## config.mk

```make
export PLATFORM = asap7
export DESIGN_NAME = sr_frame_sequencer
export DESIGN_NICKNAME = d
export VERILOG_FILES = /design/src/rtl/sr_frame_pkg.sv /design/src/rtl/sr_frame_sequencer_fifo.sv /design/src/rtl/sr_frame_sequencer.sv
export SDC_FILE = /design/constraint.sdc
export NUM_CORES = 1
export LEC_CHECK = 0
export BUFFER_PORTS_ARGS = -buffer_cell BUFx2_ASAP7_75t_R
export CAP_MARGIN = 0
export CORE_ASPECT_RATIO = 1.5
export CORE_UTILIZATION = 50
export CORNER = WC
export DETAILED_ROUTE_END_ITERATION = 10
export HOLD_SLACK_MARGIN = 5.0
export PLACE_DENSITY = 0.73
export SYNTH_ARGS = -nofsm -noshare
export SYNTH_HDL_FRONTEND = slang
export SYNTH_SLANG_ARGS = --single-unit
```

## constraint.sdc

```tcl
# times in ps, capacitances in fF
create_clock -name CLK -period 790 [get_ports CLK]
set_input_delay 79 -clock CLK [delete_from_list [all_inputs] [get_ports CLK]]
set_output_delay 79 -clock CLK [all_outputs]
set_load 1 [all_outputs]
```

## src/rtl/sr_frame_pkg.sv

```systemverilog
// Shared types and defaults for the framed-byte shift-register sequencer.
package sr_frame_pkg;

    typedef logic [7:0] byte_t;

    typedef enum logic [1:0] {
        StHunt,
        StCmd,
        StPayload,
        StClose
    } parse_state_e;

    localparam byte_t       FLAG_DEFAULT    = 8'h7E;
    localparam int unsigned MAX_LEN_DEFAULT = 8;

endpackage

```

## src/rtl/sr_frame_sequencer_fifo.sv

```systemverilog
// Small synchronous byte FIFO with first-word-fall-through read data.
module sr_byte_fifo
    import sr_frame_pkg::*;
#(
    parameter int unsigned DEPTH = 4
) (
    input  logic  i_clk,
    input  logic  i_rst_n,
    input  logic  i_push,
    input  byte_t i_data,
    input  logic  i_pop,
    output byte_t o_data,
    output logic  o_full,
    output logic  o_empty
);

    localparam int unsigned AW = $clog2(DEPTH);
    localparam logic [AW:0] FullCnt = (AW + 1)'(DEPTH);

    byte_t         r_mem [DEPTH];
    logic [AW-1:0] r_wr_ptr;
    logic [AW-1:0] r_rd_ptr;
    logic [AW:0]   r_count;
    logic          w_do_push;
    logic          w_do_pop;

    assign o_full    = (r_count == FullCnt);
    assign o_empty   = (r_count == '0);
    assign o_data    = r_mem[r_rd_ptr];
    assign w_do_pop  = i_pop && !o_empty;
    // A pop in the same cycle frees the slot, so a push at full is still taken.
    assign w_do_push = i_push && (!o_full || w_do_pop);

    always_ff @(posedge i_clk) begin
        if (w_do_push) begin
            r_mem[r_wr_ptr] <= i_data;
        end
    end

    always_ff @(posedge i_clk or negedge i_rst_n) begin
        if (!i_rst_n) begin
            r_wr_ptr <= '0;
            r_rd_ptr <= '0;
            r_count  <= '0;
        end else begin
            if (w_do_push) r_wr_ptr <= r_wr_ptr + AW'(1);
            if (w_do_pop)  r_rd_ptr <= r_rd_ptr + AW'(1);
            if (w_do_push && !w_do_pop)      r_count <= r_count + (AW + 1)'(1);
            else if (!w_do_push && w_do_pop) r_count <= r_count - (AW + 1)'(1);
        end
    end

endmodule

```

## src/rtl/sr_frame_sequencer.sv

```systemverilog
// Parses FLAG/COUNT/payload/FLAG frames, shifts payload MSB-first into an external
// shift register and latches only after a correctly closed frame has drained.
module sr_frame_sequencer
    import sr_frame_pkg::*;
#(
    parameter int unsigned SHIFT_DIV  = 4,
    parameter int unsigned FIFO_DEPTH = 4,
    parameter int unsigned MAX_LEN    = MAX_LEN_DEFAULT,
    parameter byte_t       FLAG       = FLAG_DEFAULT
) (
    input  logic       CLK,
    input  logic       reset,
    input  logic [7:0] rx_data,
    input  logic       rx_valid,
    output logic       sr_dout,
    output logic       sr_shift,
    output logic       sr_latch,
    output logic [7:0] led,
    output logic       busy,
    output logic       frame_err,
    output logic       ovf
);

    localparam int unsigned DW      = $clog2(SHIFT_DIV);
    localparam logic [DW-1:0] DivLast = DW'(SHIFT_DIV - 1);
    localparam byte_t       MaxLenB = byte_t'(MAX_LEN);

    parse_state_e r_state, w_state_d;
    byte_t        r_cnt, r_rcv, r_last_byte, r_led_next, r_led, r_sh_byte;
    logic         r_frame_err, r_ovf, r_latch_pending, r_active;
    logic [DW-1:0] r_div;
    logic [2:0]   r_bit;

    logic  w_push, w_err, w_close, w_load_cnt, w_rcv_inc;
    logic  w_pop, w_full, w_empty, w_sh_done, w_bit_end, w_latch;
    byte_t w_fifo_data, w_rcv_next;

    assign w_rcv_next = r_rcv + 8'd1;

    always_comb begin
        w_state_d  = r_state;
        w_push     = 1'b0;
        w_err      = 1'b0;
        w_close    = 1'b0;
        w_load_cnt = 1'b0;
        w_rcv_inc  = 1'b0;
        if (rx_valid) begin
            unique case (r_state)
                StHunt: begin
                    if (rx_data == FLAG) w_state_d = StCmd;
                end
                StCmd: begin
                    if (rx_data == FLAG) begin
                        w_state_d = StCmd;
                    end else if (rx_data != 8'd0 && rx_data <= MaxLenB) begin
                        w_load_cnt = 1'b1;
                        w_state_d  = StPayload;
                    end else begin
                        w_err     = 1'b1;
                        w_state_d = StHunt;
                    end
                end
                StPayload: begin
                    // No escaping: a FLAG here is always an early delimiter.
                    if (rx_data == FLAG) begin
                        w_err     = 1'b1;
                        w_state_d = StCmd;
                    end else begin
                        w_push    = 1'b1;
                        w_rcv_inc = 1'b1;
                        if (w_rcv_next == r_cnt) w_state_d = StClose;
                    end
                end
                StClose: begin
                    if (rx_data == FLAG) begin
                        w_close   = 1'b1;
                        w_state_d = StCmd;
                    end else begin
                        w_err     = 1'b1;
                        w_state_d = StHunt;
                    end
                end
                default: w_state_d = StHunt;
            endcase
        end
    end

    sr_byte_fifo #(
        .DEPTH (FIFO_DEPTH)
    ) u_fifo (
        .i_clk   (CLK),
        .i_rst_n (reset),
        .i_push  (w_push),
        .i_data  (rx_data),
        .i_pop   (w_pop),
        .o_data  (w_fifo_data),
        .o_full  (w_full),
        .o_empty (w_empty)
    );

    assign w_bit_end = r_active && (r_div == DivLast);
    assign w_sh_done = w_bit_end && (r_bit == 3'd7);
    assign w_pop     = !w_empty && (!r_active || w_sh_done);
    assign w_latch   = r_latch_pending && w_empty && !r_active;

    always_ff @(posedge CLK or negedge reset) begin
        if (!reset) begin
            r_state         <= StHunt;
            r_cnt           <= '0;
            r_rcv           <= '0;
            r_last_byte     <= '0;
            r_led_next      <= '0;
            r_led           <= '0;
            r_frame_err     <= 1'b0;
            r_ovf           <= 1'b0;
            r_latch_pending <= 1'b0;
        end else begin
            r_state     <= w_state_d;
            r_frame_err <= w_err;
            if (w_load_cnt) begin
                r_cnt <= rx_data;
                r_rcv <= '0;
            end
            if (w_rcv_inc) begin
                r_rcv       <= w_rcv_next;
                r_last_byte <= rx_data;
            end
            if (w_push && w_full && !w_pop) r_ovf <= 1'b1;
            if (w_latch) r_led <= r_led_next;
            // A close that coincides with a latch re-arms for the newer frame.
            if (w_close) begin
                r_latch_pending <= 1'b1;
                r_led_next      <= r_last_byte;
            end else if (w_latch) begin
                r_latch_pending <= 1'b0;
            end
        end
    end

    always_ff @(posedge CLK or negedge reset) begin
        if (!reset) begin
            r_active  <= 1'b0;
            r_sh_byte <= '0;
            r_div     <= '0;
            r_bit     <= '0;
        end else if (w_pop) begin
            r_active  <= 1'b1;
            r_sh_byte <= w_fifo_data;
            r_div     <= '0;
            r_bit     <= '0;
        end else if (r_active) begin
            if (w_bit_end) begin
                r_div     <= '0;
                r_sh_byte <= {r_sh_byte[6:0], 1'b0};
                if (r_bit == 3'd7) r_active <= 1'b0;
                else               r_bit    <= r_bit + 3'd1;
            end else begin
                r_div <= r_div + DW'(1);
            end
        end
    end

    assign sr_dout   = r_active && r_sh_byte[7];
    assign sr_shift  = w_bit_end;
    assign sr_latch  = w_latch;
    assign led       = r_led;
    assign frame_err = r_frame_err;
    assign ovf       = r_ovf;
    assign busy      = (r_state == StPayload) || (r_state == StClose) || !w_empty ||
                       r_active || r_latch_pending;

endmodule

```

# Word-level counts from Yosys, hierarchy flattened
# Memories as Yosys holds them, arrays and structs flattened.
# Index checks and enable logic that the tools add are counted.
# Widths: inputs -> output; s select.
[word_totals]
register_bits = 66
mem_bits_rw = 32
inputBits = 11
word_cells = 115
n_memories = 1
[classes]
add_sub_neg = 7
order_cmp = 1
n_eq_ne = 11
mux = 43
reduce_logical = 36
[memory_table]
columns = ["memory", "words", "width", "rd", "rd_clocked_by_memory_dff", "write_ports", "line", "rtl"]
rows = [
  ["u_fifo.r_mem", 4, 8, 1, 0, 1, "sr_frame_sequencer_fifo.sv:20", "byte_t r_mem [DEPTH];"],
]
[ops]
columns = ["cell", "n"]
rows = [
  ["$mux 8", 5],
  ["$mux 1", 22],
  ["$mux 3", 6],
  ["$mux 2", 8],
  ["$logic_and 1x1->1", 13],
  ["$reduce_bool 2->1", 5],
  ["$add 8x1->8 const B", 1],
  ["$eq 8x7->1 const B", 1],
  ["$eq 8x8->1", 1],
  ["$le 8x4->1 const B", 1],
  ["$pmux 2 s4", 1],
  ["$reduce_bool 8->1", 1],
  ["$add 2x1->2 const B", 3],
  ["$add 3x1->3 const B", 2],
  ["$eq 2x2->1 const B", 3],
  ["$eq 3x3->1 const B", 2],
  ["$logic_not 1->1", 6],
  ["$logic_or 1x1->1", 6],
  ["$reduce_and 3->1", 2],
  ["$logic_not 3->1", 1],
  ["$ne 3x3->1 const B", 1],
  ["$pmux 1 s3", 1],
  ["$sub 3x1->3 const B", 1],
  ["$eq 2x1->1 const B", 1],
  ["4 further kinds", 4],
]

# Logic depth before layout (Yosys ltp)
# Gate-level depths: netlist of the first run.
[logic_depth]
ltp_word = 12
ltp_mapped = 9
ltp_nobuf = 8

# By module
# Synthesis of the first run repeated with hierarchy kept, for this count alone.
[hier_totals]
hier_cells = 510
area_unflattened_um2 = 72.040
[modules_own_cells]
columns = ["module", "instances", "cells_per_inst", "area_per_inst_um2", "seq_area_each_um2"]
rows = [
  ["sr_frame_sequencer", 1, 288, 43.361, 22.366],
  ["sr_byte_fifo", 1, 222, 28.679, 11.985],
]

# Worst setup path after synthesis of the first run
# OpenSTA, ideal clock, no wires.
[synth_timing]
kind = "reg-to-reg"
startpoint = "register r_div[0]"
endpoint = "register u_fifo.r_count[2]"
setup_time_ps = 34.2
arrival_ps = 501.4
setup_slack_ps = 254.4
stages_incl_launch_ff = 9
synth_period_minus_slack_ps = 535.6
cell_sequence = "DFFASRHQNx1 -> OR5x1 -> AND5x1 -> OR4x1 -> INVx1 -> FAx1 -> NAND2x1 -> OA22x2 -> XNOR2x2"
[synth_via]
elab_chain_len = 11
[synth_rtl]
columns = ["element", "line", "rtl"]
rows = [
  ["from (decl)", "sr_frame_sequencer.sv:31", "logic [DW-1:0] r_div;"],
  ["from (signal assigned)", "sr_frame_sequencer.sv:158", "r_div <= r_div + DW'(1);"],
  ["$eq 2x2->1 (*)", "sr_frame_sequencer.sv:101", "assign w_bit_end = r_active && (r_div == DivLast);"],
  ["$logic_and 1x1->1 (*)", "sr_frame_sequencer.sv:101", ""],
  ["$logic_and 1x1->1 (*)", "sr_frame_sequencer.sv:102", "assign w_sh_done = w_bit_end && (r_bit == 3'd7);"],
  ["$logic_or 1x1->1 (*)", "sr_frame_sequencer.sv:103", "assign w_pop = !w_empty && (!r_active || w_sh_done);"],
  ["$logic_and 1x1->1 (*)", "sr_frame_sequencer.sv:103", ""],
  ["$logic_and 1x1->1 (*)", "sr_frame_sequencer_fifo.sv:30", "assign w_do_pop = i_pop && !o_empty;"],
  ["$logic_or 1x1->1", "sr_frame_sequencer_fifo.sv:32", "assign w_do_push = i_push && (!o_full || w_do_pop);"],
  ["$logic_and 1x1->1", "sr_frame_sequencer_fifo.sv:32", ""],
  ["$logic_not 1->1", "sr_frame_sequencer_fifo.sv:49", "else if (!w_do_push && w_do_pop) r_count <= r_count - (AW + 1)'(1);"],
  ["$logic_and 1x1->1", "sr_frame_sequencer_fifo.sv:49", ""],
  ["$reduce_bool 2->1 (no line)", "n/a", ""],
  ["to (signal assigned)", "sr_frame_sequencer_fifo.sv:48", "if (w_do_push && !w_do_pop) r_count <= r_count + (AW + 1)'(1);"],
  ["to (signal assigned)", "sr_frame_sequencer_fifo.sv:49", ""],
  ["to (decl)", "sr_frame_sequencer_fifo.sv:23", "logic [AW:0] r_count;"],
]
# Every way passes the cells marked *; elsewhere a longest branch is shown, timed or not.
# A chain may end at the register's enable or synchronous reset.

# Worst setup path after layout of the first run
[layout_timing]
startpoint = "register u_fifo.r_count[0]"
endpoint = "output port sr_latch"
[layout_via]
elab_chain_len = 3
[layout_rtl]
columns = ["element", "line", "rtl"]
rows = [
  ["$logic_not 3->1", "sr_frame_sequencer_fifo.sv:28", "assign o_empty = (r_count == '0);"],
  ["$logic_and 1x1->1 (2 in a row)", "sr_frame_sequencer.sv:104", "assign w_latch = r_latch_pending && w_empty && !r_active;"],
  ["to (decl)", "sr_frame_sequencer.sv:17", "output logic sr_latch,"],
]
# Every way passes these cells.

==> results, run 1 <==
- The flow ran to the end, and the final reports show no timing, DRC or antenna violations.
- The setup TNS is 0 ps.
- The placed wire-length estimate is between 800 and 900 µm.
- With fillers left out, the area of the finished cells amounts to ~79 µm².
- The category of the most critical setup path is flop to primary output.
- The detailed router finished its first iteration with 87 violations.
- The signal on the critical path passes through AND3x1 > NAND2x1 > NOR2x1 > BUFx2.
- The gate count after technology mapping is around 480.
- For the pin with the worst max-slew slack, the measured transition is ~250 ps.
- Across the routed clock network, the largest skew measured is approximately 7.7 ps.
- After clock tree synthesis, the clock-pin slew on the worst setup and hold paths is approximately 46 ps.
- After Yosys synthesis, XOR and XNOR cells account for roughly 4.3% of the synthesized area.
- The number of global-route vias before repair was 4013.
- The summed instance area of the synthesized netlist is 71.7 µm².
- The endpoint identified for the worst register-to-register timing path is u_fifo.r_count[2].
- The worst hold-check path type is input pin to flop.
- The growth of design area from synthesis to finish is 9.70%.
- In this run the worst setup path terminates at sr_latch.
- The residual antenna-violating net count after detailed routing is 0.
- The per-cell routed wire length is 1.68 µm.
- The global-route wire length before repair is 1870 µm.
- The M4 wire length is approximately 74 µm.
- Tracing the worst setup path back leads to its startpoint at u_fifo.r_count[0].
- The slowest stage cell on the critical path is DFFASRHQNx1.
- The post-place setup slack is ~210 ps.
- Overall power consumption after layout is estimated at about 360 µW.
- The net count reported at finish is 570.
- At the end of routability-driven placement, the weighted congestion stood at roughly 0.53.
- The total routed wire length on the M2 layer is between 400 and 500 µm.
- The worst reg-to-reg path cell count is 8.
- The ratio of cells with drive above 1 in the final layout is around 28%.
- The worst setup path is launched from a flop.
- Once layout is complete, the cells apart from fillers number between 600 and 700.
- The count of instances resized after the clock tree is built is 0.
- 0 antenna diodes ended up in the layout.
- The highest layer used for signal routing is M5.
- Once placement finished, the instance area stood at 76.4 µm².
- The routed length on M3 is around 610 µm.
- The setup fix buffers added after clock tree synthesis is 0.
- The total routing resource utilization after global routing is 7.35%.
- The die covers just under 200 µm².
- The flip-flop and latch count after synthesis is ~100.
- Entering global routing, the biggest net connects 39 pins.
- The final clock period utilization by the worst path is about three quarters.
- The tree is rooted in a BUFx4.
- The tool flagged a number of max-cap violations equal to 0.
- In this run, distinct cell masters in the synthesized netlist total 32.
- TritonCTS built the clock tree.
- In this run the core area contains 54 standard-cell rows.
- The final critical path time including I/O delays and setup is 581 ps.
- After filler insertion, the fill cell instance count of the layout stands at ~760.
- STA classifies the critical path endpoint as a primary output.
- The port buffer count is 24.
- The clock latency reported for the late side of the worst-skew pair is just under 100 ps.
- The clock net in this run drives a total of 98 sinks.
- In this run the power density over the cells is between 4000 and 5000 mW/mm².
- Dividing the detail-routed via count by the number of cells gives about 6.4.
- The vertical extent of the die is roughly 17 µm.
- The initial utilization of the core area, before any placement, comes to between 50% and 60%.
- The number of max-slew violations in the final report came to 0.
- The synthesis warning total is 1.
- VDD sags by at most 0.00167 V.
- The I/O pin count is 25.
- The synthesized area per cell is 0.148 µm².
- Buffers inserted to repair hold after CTS numbered 1.
- The highest net fanout along the worst path is 17.
- The synthesized-area fraction occupied by ao, oa, aoi and oai cells is about a fifth.
- Data on the critical path arrives at its endpoint at 502 ps.
- The deepest clock path buffer count is 2.
- The slack of the worst reg-to-reg path is ~210 ps.
- By area, the combinational part of the netlist is dominated by compound AO/OA/AOI/OAI gates.
- Once routing completed, OpenROAD measured the worst setup slack at approximately 210 ps.
- The worst reg2reg path startpoint is r_div[0].
- In this run the horizontal extent of the chip is 11.8 µm.
- The total clock buffers created by CTS is 9.
- The fraction of the mapped netlist area in adder cells is 0.285%.
- In this run the tightest slew margin relative to its limit is about a fifth.
- The total number of vias is approximately 4300.
- Of the total synthesized cell area, the portion taken by AND, OR, NAND and NOR gates is a little under a fifth.
- The total global routing overflow is 0.
- Setup violations remaining at the end of the flow were counted as 0.
- The leakage dissipation is ~770 nW.
- The first detailed-routing pass ran for 4 iterations.
- At the worst endpoint, the required time is about 710 ps.
- In this design, the stage delay of the slowest critical-path cell is 121 ps.
- The wire length reported by the detailed router is 1130 µm.
- The level count of the clock H-tree is 3.
- The number of placed instances, taps included, is about 650.
- Setup repair after global routing left no endpoint under its margin.
- The maximum achievable frequency is between 1500 and 2000 MHz.
- The register area share after synthesis is 47.9%.
- After detailed routing, the number of remaining DRC violations is 0.
- After floorplanning, the core was sized to cover roughly 140 µm².
- The count of endpoints failing hold in the final timing report is 0.
-- worst min path at each step --
stage                        from            end  cells past startpoint  slack [ps]
floorplan                   reset      frame_err                      0          51
global placement    r_led_next[4]  r_led_next[4]                      1          87
detailed placement  r_led_next[7]  r_led_next[7]                      1          88
CTS                         reset         led[3]                      2           6
global route             rx_valid      frame_err                      2          16
finish                   rx_valid      frame_err                      2          23
-- kinds of logic (layout without fill, tap and decap cells) --
| logic type | count (synthesis) | after routing |
|---|---|---|
| AO/OA/AOI/OAI | 133 | 133 |
| XOR/XNOR | 19 | 19 |
| adder cells (fa/ha/maj) | 1 | 1 |
| buffers and inverters | 79 | 94 |
| flip-flops | 98 | 98 |
| other | 1 | 66 |
| AND/OR/NAND/NOR | 152 | 152 |
-- worst max-delay path, delay by kind of cell, from the launching register on --
| kind | cells | cell delay [ps] |
|---|---|---|
| and+or+nand+nor | 3 | 215 |
| DFF | 1 | 121 |
| buffers and inverters | 1 | 65 |
-- cells in the final DEF (no fill, tap or decap), types with 2 or more instances in the layout --
| cell | instances |
|---|---|
| BUFx4 | 9 |
| AND2x2 | 10 |
| OR3x1 | 14 |
| NAND2x1 | 73 |
| INVx4 | 2 |
| AO21x1 | 21 |
| INVx1 | 50 |
| OR5x1 | 6 |
| INVx6 | 2 |
| OA31x2 | 3 |
| BUFx2 | 27 |
| AOI211x1 | 8 |
| AO22x1 | 3 |
| AOI21x1 | 10 |
| AND5x1 | 2 |
| OR4x1 | 4 |
| NOR2x1 | 22 |
| OA21x2 | 60 |
| XNOR2x2 | 15 |
| AO32x1 | 2 |
| DFFHQNx1 | 32 |
| XOR2x2 | 4 |
| OAI21x1 | 11 |
| TIEHIx1 | 66 |
| OR2x2 | 4 |
| AND3x1 | 14 |
| AND4x1 | 2 |
| DFFASRHQNx1 | 66 |
| OA211x2 | 13 |
-- routing by layer --
layer,GRT usage [%],vias up
M1,-,1685
M2,16.2,2448
M3,15.5,156
M4,2.13,24
M5,1.93,0
M6,0,0
M7,0,-
-- where the power goes --
group	total (mW)	leakage (nW)	switching, mW	internal (mW)
clock	0.0638	27.2	0.0427	0.0210
sequential	0.164	278	0.0216	0.142
combinational	0.129	466	0.0584	0.0700
total	0.357	771	0.123	0.233
-- flip-flops by register name, summed over array words and instances, names as in the netlist --
signal	cells
r_latch_pending	1
ovf	1
r_div	2
r_rcv	8
r_cnt	8
u_fifo.r_rd_ptr	2
u_fifo.r_count	3
r_bit	3
r_active	1
u_fifo.r_wr_ptr	2
r_sh_byte	8
u_fifo.r_mem	32
led	8
r_state	2
frame_err	1
r_last_byte	8
r_led_next	8
-- cell usage after synthesis --
library cell | n | area (µm²)
AND2x2 | 10 | 0.875
AND3x1 | 14 | 1.22
AND4x1 | 2 | 0.204
AND5x1 | 2 | 0.233
AO21x1 | 21 | 1.84
AO22x1 | 3 | 0.394
AO31x2 | 1 | 0.233
AO32x1 | 2 | 0.233
AOI211x1 | 8 | 1.40
AOI21x1 | 10 | 1.17
BUFx12f | 4 | 1.05
BUFx2 | 21 | 1.53
BUFx6f | 4 | 0.583
DFFASRHQNx1 | 66 | 25.0
DFFHQNx1 | 32 | 9.33
FAx1 | 1 | 0.204
INVx1 | 50 | 2.19
NAND2x1 | 73 | 6.39
NAND3x1 | 1 | 0.160
NOR2x1 | 22 | 1.92
OA211x2 | 13 | 1.52
OA21x2 | 60 | 6.12
OA22x2 | 1 | 0.146
OA31x2 | 3 | 0.656
OAI21x1 | 11 | 1.28
OR2x2 | 4 | 0.350
OR3x1 | 14 | 1.22
OR4x1 | 4 | 0.408
OR5x1 | 6 | 0.700
TIEHIx1 | 1 | 0.0437
XNOR2x2 | 15 | 2.41
XOR2x2 | 4 | 0.642
-- area by class of cell --
class	instances	area [µm²]	area share, %
sequential	98	34.4	43.7
multi-input combinational	305	31.9	40.6
tap	108	3.15	4.01
tie	66	2.89	3.67
inverter	50	2.19	2.78
timing repair buffer	28	2.06	2.61
clock inverter	7	1.15	1.46
clock buffer	9	0.919	1.17
-- metrics by stage --
| step | utilization (%) | hold WS, ps |
|---|---|---|
| 4_1_cts | 55.4 | 6.24 |
| 3_3_place_gp | 53.9 | 86.9 |
| 5_1_grt | 55.5 | 16.3 |
| 2_1_floorplan | - | 50.8 |
| 3_5_place_dp | 53.9 | 88.2 |
| 6_report | 55.5 | 22.6 |
Power figures use the tool's default switching activity.
==> inputs of run 2 (changes only) <==
==> constraint.sdc (replaced) <==
# times in ps, capacitances in fF
create_clock -name CLK -period 555 [get_ports CLK]
set_input_delay 55.5 -clock CLK [delete_from_list [all_inputs] [get_ports CLK]]
set_output_delay 55.5 -clock CLK [all_outputs]
set_load 1 [all_outputs]
==> run 2 against run 1 <==
First-iteration DRC count is 8.0% higher. Highest routed layer unchanged. Die area stayed put. Routed wire length up 5.4%.
==> results, run 2 (same netlist as run 1, synthesis figures left out) <==
- The actual slew at the worst max-slew pin was 229 ps (-24.5 ps).
- The setup TNS came to 0 ps (unchanged).
- The switching share of power is 34.1% (-0.35 points).
- The total power divided by cell area came to 6490 mW/mm² (+43%).
- The number of max-slew violations in the final report came to 0 (unchanged).
- The residual antenna-violating net count after detailed routing is 0 (unchanged).
- The placer congestion estimate is 0.523 (-2.0%).
- The max-slew headroom at the worst pin is 28.3% (+7.7 points).
- The M4 wire length is 78 µm (+5.4%).
- Traced cell by cell, the critical path runs through OR5x1 > AND5x1 > OR4x1 > INVx1 > FAx1 > NAND2x1 > OA22x2 > XNOR2x2.
- The TritonCTS clock tree is done.
- The port buffer count is 24 (unchanged).
- The total buffers and inverters traversed by the critical path came to 1 (unchanged).
- The deepest clock path buffer count came to 2 (unchanged).
- More flip-flops sit in one register than any other, and that register is u_fifo.r_mem.
- The number of filler instances in the final layout is 747 (-2.2%).
- The level count of the clock H-tree came to 3 (unchanged).
- The max-cap violation count is 0 (unchanged).
- The share of power burned in combinational logic was 38.3% (+2.2 points).
- The critical path ends at u_fifo.r_count[2].
- The final setup skew was 8.18 ps (+0.445 ps).
- The first-iteration detailed-routing DRC count came to 94 (+8.0%).
- The worst setup path is captured at a flop.
- The worst endpoint required time is 624 ps (-87 ps).
- The global-route wire length before repair is 2010 µm (+7.1%).
- The number of global-route vias before repair is 4361 (+8.7%).
- The proportion of power drawn by the clock network is 18.4% (+0.5 points).
- The category of the most critical setup path is flop to flop.
- The number of cells on the critical path is 8 (+4).
- The overall power of the completed layout is 522 µW (+46%).
- The total routed wire length on the M2 layer is 427 µm (+1.7%).
- The placed wire-length estimate came to 858 µm (+6.1%).
- The worst reg2reg path startpoint is r_div[1].
- From synthesis to final layout, the design area changed by 12.3%.
- The clock edge transition at the registers on the reported setup and hold paths was 51 ps (+5 ps).
- Setup repair after global routing left no endpoint under its margin.
- The highest net fanout along the worst path was 4 (-13).
- The worst path uses ~94% of the clock period.
- The initial standard-cell utilization of the core came to 50.6% (unchanged).
- The leakage dissipation is 810 nW (+5.1%).
- The slack of the worst reg-to-reg path is 33 ps (-179 ps).
- The maximum vdd ir drop is 0.00258 V (+55%).
- The ratio of cells with drive above 1 in the final layout is 30.8% (+3.3 points).
- The mean number of vias per cell is 6.34 (-1.3%).
- The beginning of the critical path is r_div[1].
- The flow ran to the end, and the final reports show no timing, DRC or antenna violations.
- The maximum achievable frequency is ~1900 MHz.
- The clock root buffer is BUFx4.
- The flip-flop count of the largest register after layout came to 32 (unchanged).
- In the layout the commonest cells are 73 x NAND2x1, 66 x DFFASRHQNx1, 66 x TIEHIx1.
- The antenna diode count was 0 (unchanged).
- The setup fix buffers added after clock tree synthesis is 0 (unchanged).
- The net count reported at finish was 595 (+4.4%).
- The worst reg-to-reg path cell count came to 8 (unchanged).
- The total routing resource utilization after global routing is 7.82% (+0.47 points).
- The worst setup path is launched from a flop.
- The final design utilization came to 56.8% (+1.3 points).
- The most common cell after layout, fill and taps aside is NAND2x1.
- The clock latency reported for the late side of the worst-skew pair is 99 ps (about the same).
- The highest cell delay on the worst timing path came to 100 ps (-21 ps).
- The fraction of power consumed by sequential logic was 43.2% (-2.8 points).
- The wire length reported by the detailed router is 1190 µm (+5.4%).
- The vertical extent of the die is 16.7 µm (unchanged).
- The switching component of the power was 178 µW (+45%).
- The floorplan die area is 196 µm² (unchanged).
- The number of detailed-route iterations in the first pass is 4 (unchanged).
- The final critical path time including I/O delays and setup is ~520 ps.
- The number of placement rows is 54 (unchanged).
- The width of the die was 11.8 µm (unchanged).
- The pin count of the biggest net entering global routing is 52 (+33%).
- The total number of vias is 4416 (+2.4%).
- The total global routing overflow is 0 (unchanged).
- The slowest stage cell on the critical path is DFFASRHQNx1.
- The count of clock tree sinks came to 98 (unchanged).
- The per-cell routed wire length is 1.71 µm (+1.6%).
- The final hold slack is 5.12 ps (-17.5 ps).
- The internal power is 344 µW (+47%).
- Broken down by cell family, the worst path's largest delay share belongs to simple AND/OR/NAND/NOR gates.
- The routed length on M3 came to 662 µm (+8.2%).
- The I/O pin count is 25 (unchanged).
- The count of endpoints failing hold in the final timing report is 0 (unchanged).
- The total clock buffers created by CTS is 9 (unchanged).
- The worst hold path belongs to the class input pin to async pin.
- The worst endpoint data arrival time is 591 ps (+89 ps).
- The DRC violation count after routing came to 0 (unchanged).
- The area inside the core boundary is 142 µm² (unchanged).
- The number of endpoints failing setup at the final stage is 0 (unchanged).
- The capture point of the worst reg-to-reg path is u_fifo.r_count[2].
run 2: cell count changes in the layout (fill, tap and decap cells not counted):
cell / previous run / this run
BUFx2: 27 / 49
CKINVDCx6p67: 1 / 0
INVx6: 2 / 3
NOR2x2: 0 / 1
BUFx10: 0 / 1
INVx3: 1 / 0
INVx5: 0 / 2
BUFx3: 1 / 4
NOR2x1: 22 / 21
INVx4: 2 / 0
run 2: area by class of cell:
class	count	area (µm²)	share of cell area [%]
Tie cell	66	2.89	3.59
Timing Repair Buffer	53	3.92	4.87
Inverter	50	2.19	2.72
Tap cell	108	3.15	3.91
Sequential cell	98	34.4	42.7
Clock inverter	6	0.875	1.09
Multi-Input combinational cell	305	32.0	39.7
Clock buffer	10	1.12	1.39
run 2: how the worst min path moves through the flow:
stage	endpoint	slack (ps)	cells past startpoint
2_1_floorplan	frame_err	27	0
4_1_cts	r_last_byte[2]	6	2
3_3_place_gp	r_led_next[5]	87	1
3_5_place_dp	r_led_next[5]	88	1
5_1_grt	led[3]	9	2
6_report	led[1]	5	2
run 2: per-stage QoR:
stage,instance area [µm²],worst slack (ps),std cells
finish,80.5,33.2,696
global route,80.5,15.6,696
CTS,80.4,34.0,695
detailed placement,77.9,42.9,673
global placement,77.9,53.5,673
floorplan,74.5,19.4,548
run 2: power by group through the flow:
stage          Combinational, mW  Clock [mW]  Sequential [mW]
2_1_floorplan              0.166           0            0.231
3_3_place_gp               0.196           0            0.231
3_5_place_dp               0.199           0            0.231
4_1_cts                    0.201      0.0975            0.226
5_1_grt                    0.212       0.102            0.228
6_report                   0.200      0.0963            0.226
run 2: metal layers:
layer  part of all wire [%]  GRT usage [%]  vias to the layer above
M6                        0              0                        0
M3                       56           17.5                      165
M4                      6.6           1.92                       25
M5                      1.8           1.97                        0
M1                        -              -                     1735
M2                       36           16.4                     2491
M7                        0              0                        -
run 2: timing repair:
item	in CTS	in global routing
endpoints found under the hold margin	58	1
resized for setup	1	0
endpoints found under the setup margin	1	0
hold buffers	6	1
run 2: worst reg2reg max path, stage delays in order, from the launching register on:
cell	delay, ps
DFFASRHQNx1	100
OR5x1	95
AND5x1	54
OR4x1	71
INVx1	30
FAx1	38
NAND2x1	31
OA22x2	41
XNOR2x2	33
==> inputs of run 3 (changes only) <==
--- a/config.mk
+++ b/config.mk
@@ -5,6 +5,7 @@
 export SDC_FILE = /design/constraint.sdc
 export NUM_CORES = 1
 export LEC_CHECK = 0
+export ABC_AREA = 1
 export BUFFER_PORTS_ARGS = -buffer_cell BUFx2_ASAP7_75t_R
 export CAP_MARGIN = 0
 export CORE_ASPECT_RATIO = 1.5
==> run 3 against run 2 <==
First-iteration DRC count rose by 36%. Utilization is essentially flat. Sequential power grew 30%. Critical path type unchanged. Largest power group unchanged.
==> results, run 3 <==
- The total clock buffers created by CTS is 9 (unchanged).
- Ranked by instance count, the synthesized netlist is headed by 80 x AO21x1, 66 x DFFASRHQNx1, 57 x INVx1, 57 x NOR2x1, 52 x NAND2x1.
- The first-iteration detailed-routing DRC count was 128 (+36%).
- The maximum vdd ir drop came to 0.00254 V (-1.7%).
- Among all stages on the critical path, the largest delay is contributed by DFFASRHQNx1.
- The placed wire-length estimate is 893 µm (+4.1%).
- The count of clock tree sinks was 98 (unchanged).
- Walking the worst path, the cells encountered are INVx1 > NAND2x1 > NOR2x1 > AO21x1 > OR3x1 > NAND2x2 > NOR2x2 > FAx1 > NOR2x1 > AOI21x1 > XOR2x2.
- The synthesized design spends more area on one cell type than any other, namely DFFASRHQNx1.
- Leaving out fill and tap cells, the most frequent cells in the layout are 80 x AO21x1, 66 x DFFASRHQNx1, 66 x TIEHIx1.
- The worst hold-check path type is input pin to async pin.
- The worst endpoint data arrival time is 598 ps (+7 ps).
- The actual slew at the worst max-slew pin came to 236 ps (+7.00 ps).
- The total buffers and inverters traversed by the critical path is 1 (unchanged).
- The worst endpoint required time came to 624 ps (about the same).
- The per-cell routed wire length is 1.65 µm (-3.7%).
- The ratio of cells with drive above 1 in the final layout is 20.0% (-11 points).
- The floorplan die area came to 199 µm² (+1.3%).
- The total routing resource utilization after global routing was 7.70% (-0.12 points).
- The mean number of vias per cell came to 6.15 (-3.1%).
- The fraction of registers with async set or reset after synthesis is 67.3% (unchanged).
- The leakage dissipation is 796 nW (-1.8%).
- The width of the die is 11.9 µm (+0.65%).
- The number of placement rows is 54 (unchanged).
- The total global routing overflow came to 0 (unchanged).
- The max-cap violation count is 0 (unchanged).
- The highest net fanout along the worst path is 3 (-1).
- The post-place setup slack came to 30.9 ps (-12.0 ps).
- The cell with the most instances after synthesis is AO21x1.
- The startpoint class of the critical path is a flop.
- The final critical path time including I/O delays and setup came to 529 ps (+7.56 ps).
- The deepest clock path buffer count is 2 (unchanged).
- The clock latency reported for the late side of the worst-skew pair was 96 ps (-3 ps).
- The count of distinct cell types in the synthesized netlist was 33 (+3.1%).
- The number of detailed-route iterations in the first pass came to 3 (-1).
- The final hold slack is 11.5 ps (+6.36 ps).
- The number of max-slew violations in the final report came to 0 (unchanged).
- The total power divided by cell area is 7670 mW/mm² (+18%).
- The least setup slack across all paths after layout is 25.7 ps (-7.56 ps).
- The number of endpoints failing setup at the final stage was 0 (unchanged).
- The placer congestion estimate came to 0.528 (+0.94%).
- The register area share after synthesis is 47.2% (-0.73 points).
- The pin count of the biggest net entering global routing is 48 (-7.7%).
- The flip-flop count of the largest register after layout is 32 (unchanged).
- The vertical extent of the die was 16.8 µm (+0.68%).
- The net count reported at finish came to 616 (+3.5%).
- The run finished with clean final reports.
- The final clock period utilization by the worst path came to 95.4% (+1.4 points).
- The gate count after technology mapping was 509 (+5.4%).
- The category of the most critical setup path is flop to flop.
- The clock edge transition at the registers on the reported setup and hold paths came to 44 ps (-7 ps).
- The maximum achievable frequency is 1890 MHz (-1.4%).
- The summed instance area of the synthesized netlist is 72.8 µm² (+1.5%).
- The growth of design area from synthesis to finish is 11.2%.
- The share of Yosys cell area claimed by the top area cell type was 34.4% (-0.53 points).
- By instance count, the cell type seen most on the critical path is NOR2x1.
- The global-route wire length before repair came to 1990 µm (-0.75%).
- The synthesized area per cell came to 0.143 µm² (-3.6%).
- The number of filler instances in the final layout is 764 (+2.3%).
- The final setup skew is 7.98 ps (-0.205 ps).
- STA classifies the critical path endpoint as a flop.
- The wire length reported by the detailed router came to 1180 µm (-0.76%).
- For this run, the leading register cell type out of synthesis is DFFASRHQNx1.
- The level count of the clock H-tree is 3 (unchanged).
- In this design, the largest share of critical-path delay is due to simple AND/OR/NAND/NOR gates.
- The count of endpoints failing hold in the final timing report came to 0 (unchanged).
- The DRC violation count after routing was 0 (unchanged).
- The cell total after placement is 700 (+4.0%).
- The highest cell delay on the worst timing path is 95 ps (-5 ps).
- The I/O pin count is 25 (unchanged).
- TritonCTS built the clock tree.
- The area inside the core boundary came to 143 µm² (+0.56%).
- The max-slew headroom at the worst pin is 26.1% (-2.2 points).
- The setup TNS was 0 ps (unchanged).
- The number of non-filler instances in the completed layout is 717 (+3.0%).
- By area the synthesized netlist is led by DFFASRHQNx1 34%, DFFHQNx1 13%, AO21x1 9.6%.
- Setup repair after global routing left no endpoint under its margin.
- The port buffer count is 24 (unchanged).
- The residual antenna-violating net count after detailed routing is 0 (unchanged).
- The synthesis warning total came to 1 (unchanged).
- The tree is rooted in a BUFx4.
- The most common cell after layout, fill and taps aside is AO21x1.
- The total number of vias came to 4406 (-0.23%).
- The antenna diode count is 0 (unchanged).
- The flip-flop and latch count after synthesis is 98 (unchanged).
- Counting flops per register, the top entry is u_fifo.r_mem.
- The number of global-route vias before repair is 4348 (-0.30%).
- The initial standard-cell utilization of the core is 51.1% (+0.50 points).
==> run 3: cell types whose count changed in the layout (fill, tap and decap cells not counted), sizes merged, moves of 13 or more <==
cell   previous run  this run
OA21             60        16
OA211            13         0
NOR2             22        60
AO21             21        80
OAI21            11        30
XNOR2            15         1
==> run 3: worst paths after layout <==
check                           slack (ps)                 end                from  depth (start not counted)
worst max-delay path                    26   u_fifo.r_count[2]            r_bit[0]                         11
worst min-delay path                    11            r_cnt[3]               reset                          2
worst max register to register          26   u_fifo.r_count[2]            r_bit[0]                         11
worst min register to register          75  u_fifo.r_mem[3][6]  u_fifo.r_mem[3][6]                          1
max in group asynchronous              395              led[3]               reset                          3
min in group CLK                        14           frame_err            rx_valid                          3
==> run 3: kinds of logic (layout without fill, tap and decap cells) <==
| kind of cell | after synthesis | after routing | share of synthesized area [%] |
|---|---|---|---|
| adder cells (fa/ha/maj) | 1 | 1 | 0.280 |
| flip-flops | 98 | 98 | 47.2 |
| XOR/XNOR | 14 | 14 | 3.08 |
| buffers and inverters | 88 | 123 | 7.89 |
| AO/OA/AOI/OAI | 141 | 141 | 19.4 |
| AND/OR/NAND/NOR | 166 | 166 | 22.1 |
| other | 1 | 66 | 0.0601 |
==> run 3: power breakdown <==
group	leakage, nW	internal (mW)	switching, mW
Combinational	523	0.119	0.118
Sequential	246	0.244	0.0498
Clock	26.9	0.0332	0.0559
==> run 3: repair_timing <==
| action | 4_1_cts | 5_1_grt |
|---|---|---|
| hold endpoints to repair | 46 | 0 |
| endpoints found under the setup margin | 0 | 8 |
| hold buffers | 1 | 0 |
| gates resized for setup | 0 | 2 |
| setup buffers | 0 | 0 |
==> run 3: metrics by stage <==
step	power, mW	area, µm²	util, %
floorplan	0.510	75.6	-
finish	0.621	81.0	56.8
global route	0.644	81.0	56.8
detailed placement	0.537	79.1	55.5
global placement	0.531	79.1	55.5
CTS	0.622	80.8	56.7
==> run 3: layout make-up <==
class | instances | area [µm²] | share of cell area, %
flip-flops and latches | 98 | 34.4 | 42.4
tie cells | 66 | 2.89 | 3.57
clock buffers | 11 | 1.17 | 1.44
well taps | 108 | 3.15 | 3.89
inverters | 60 | 2.67 | 3.30
clock inverters | 5 | 0.467 | 0.576
repair buffers | 47 | 3.53 | 4.36
multi-input cells | 322 | 32.7 | 40.4
==> run 3: metal layers <==
layer	routed length [µm]	GRT usage, %
M6	0	0
M2	430	15.9
M3	669	17.6
M4	58	1.48
M7	0	0
M5	22	2.07
==> run 3: worst reg2reg max path: stages (launching register included) <==
cell and delay, ps:
DFFASRHQNx1 95, INVx1 27, NAND2x1 33, NOR2x1 25, AO21x1 45, OR3x1 67, NAND2x2 32, NOR2x2 26
FAx1 53, NOR2x1 39, AOI21x1 26, XOR2x2 36
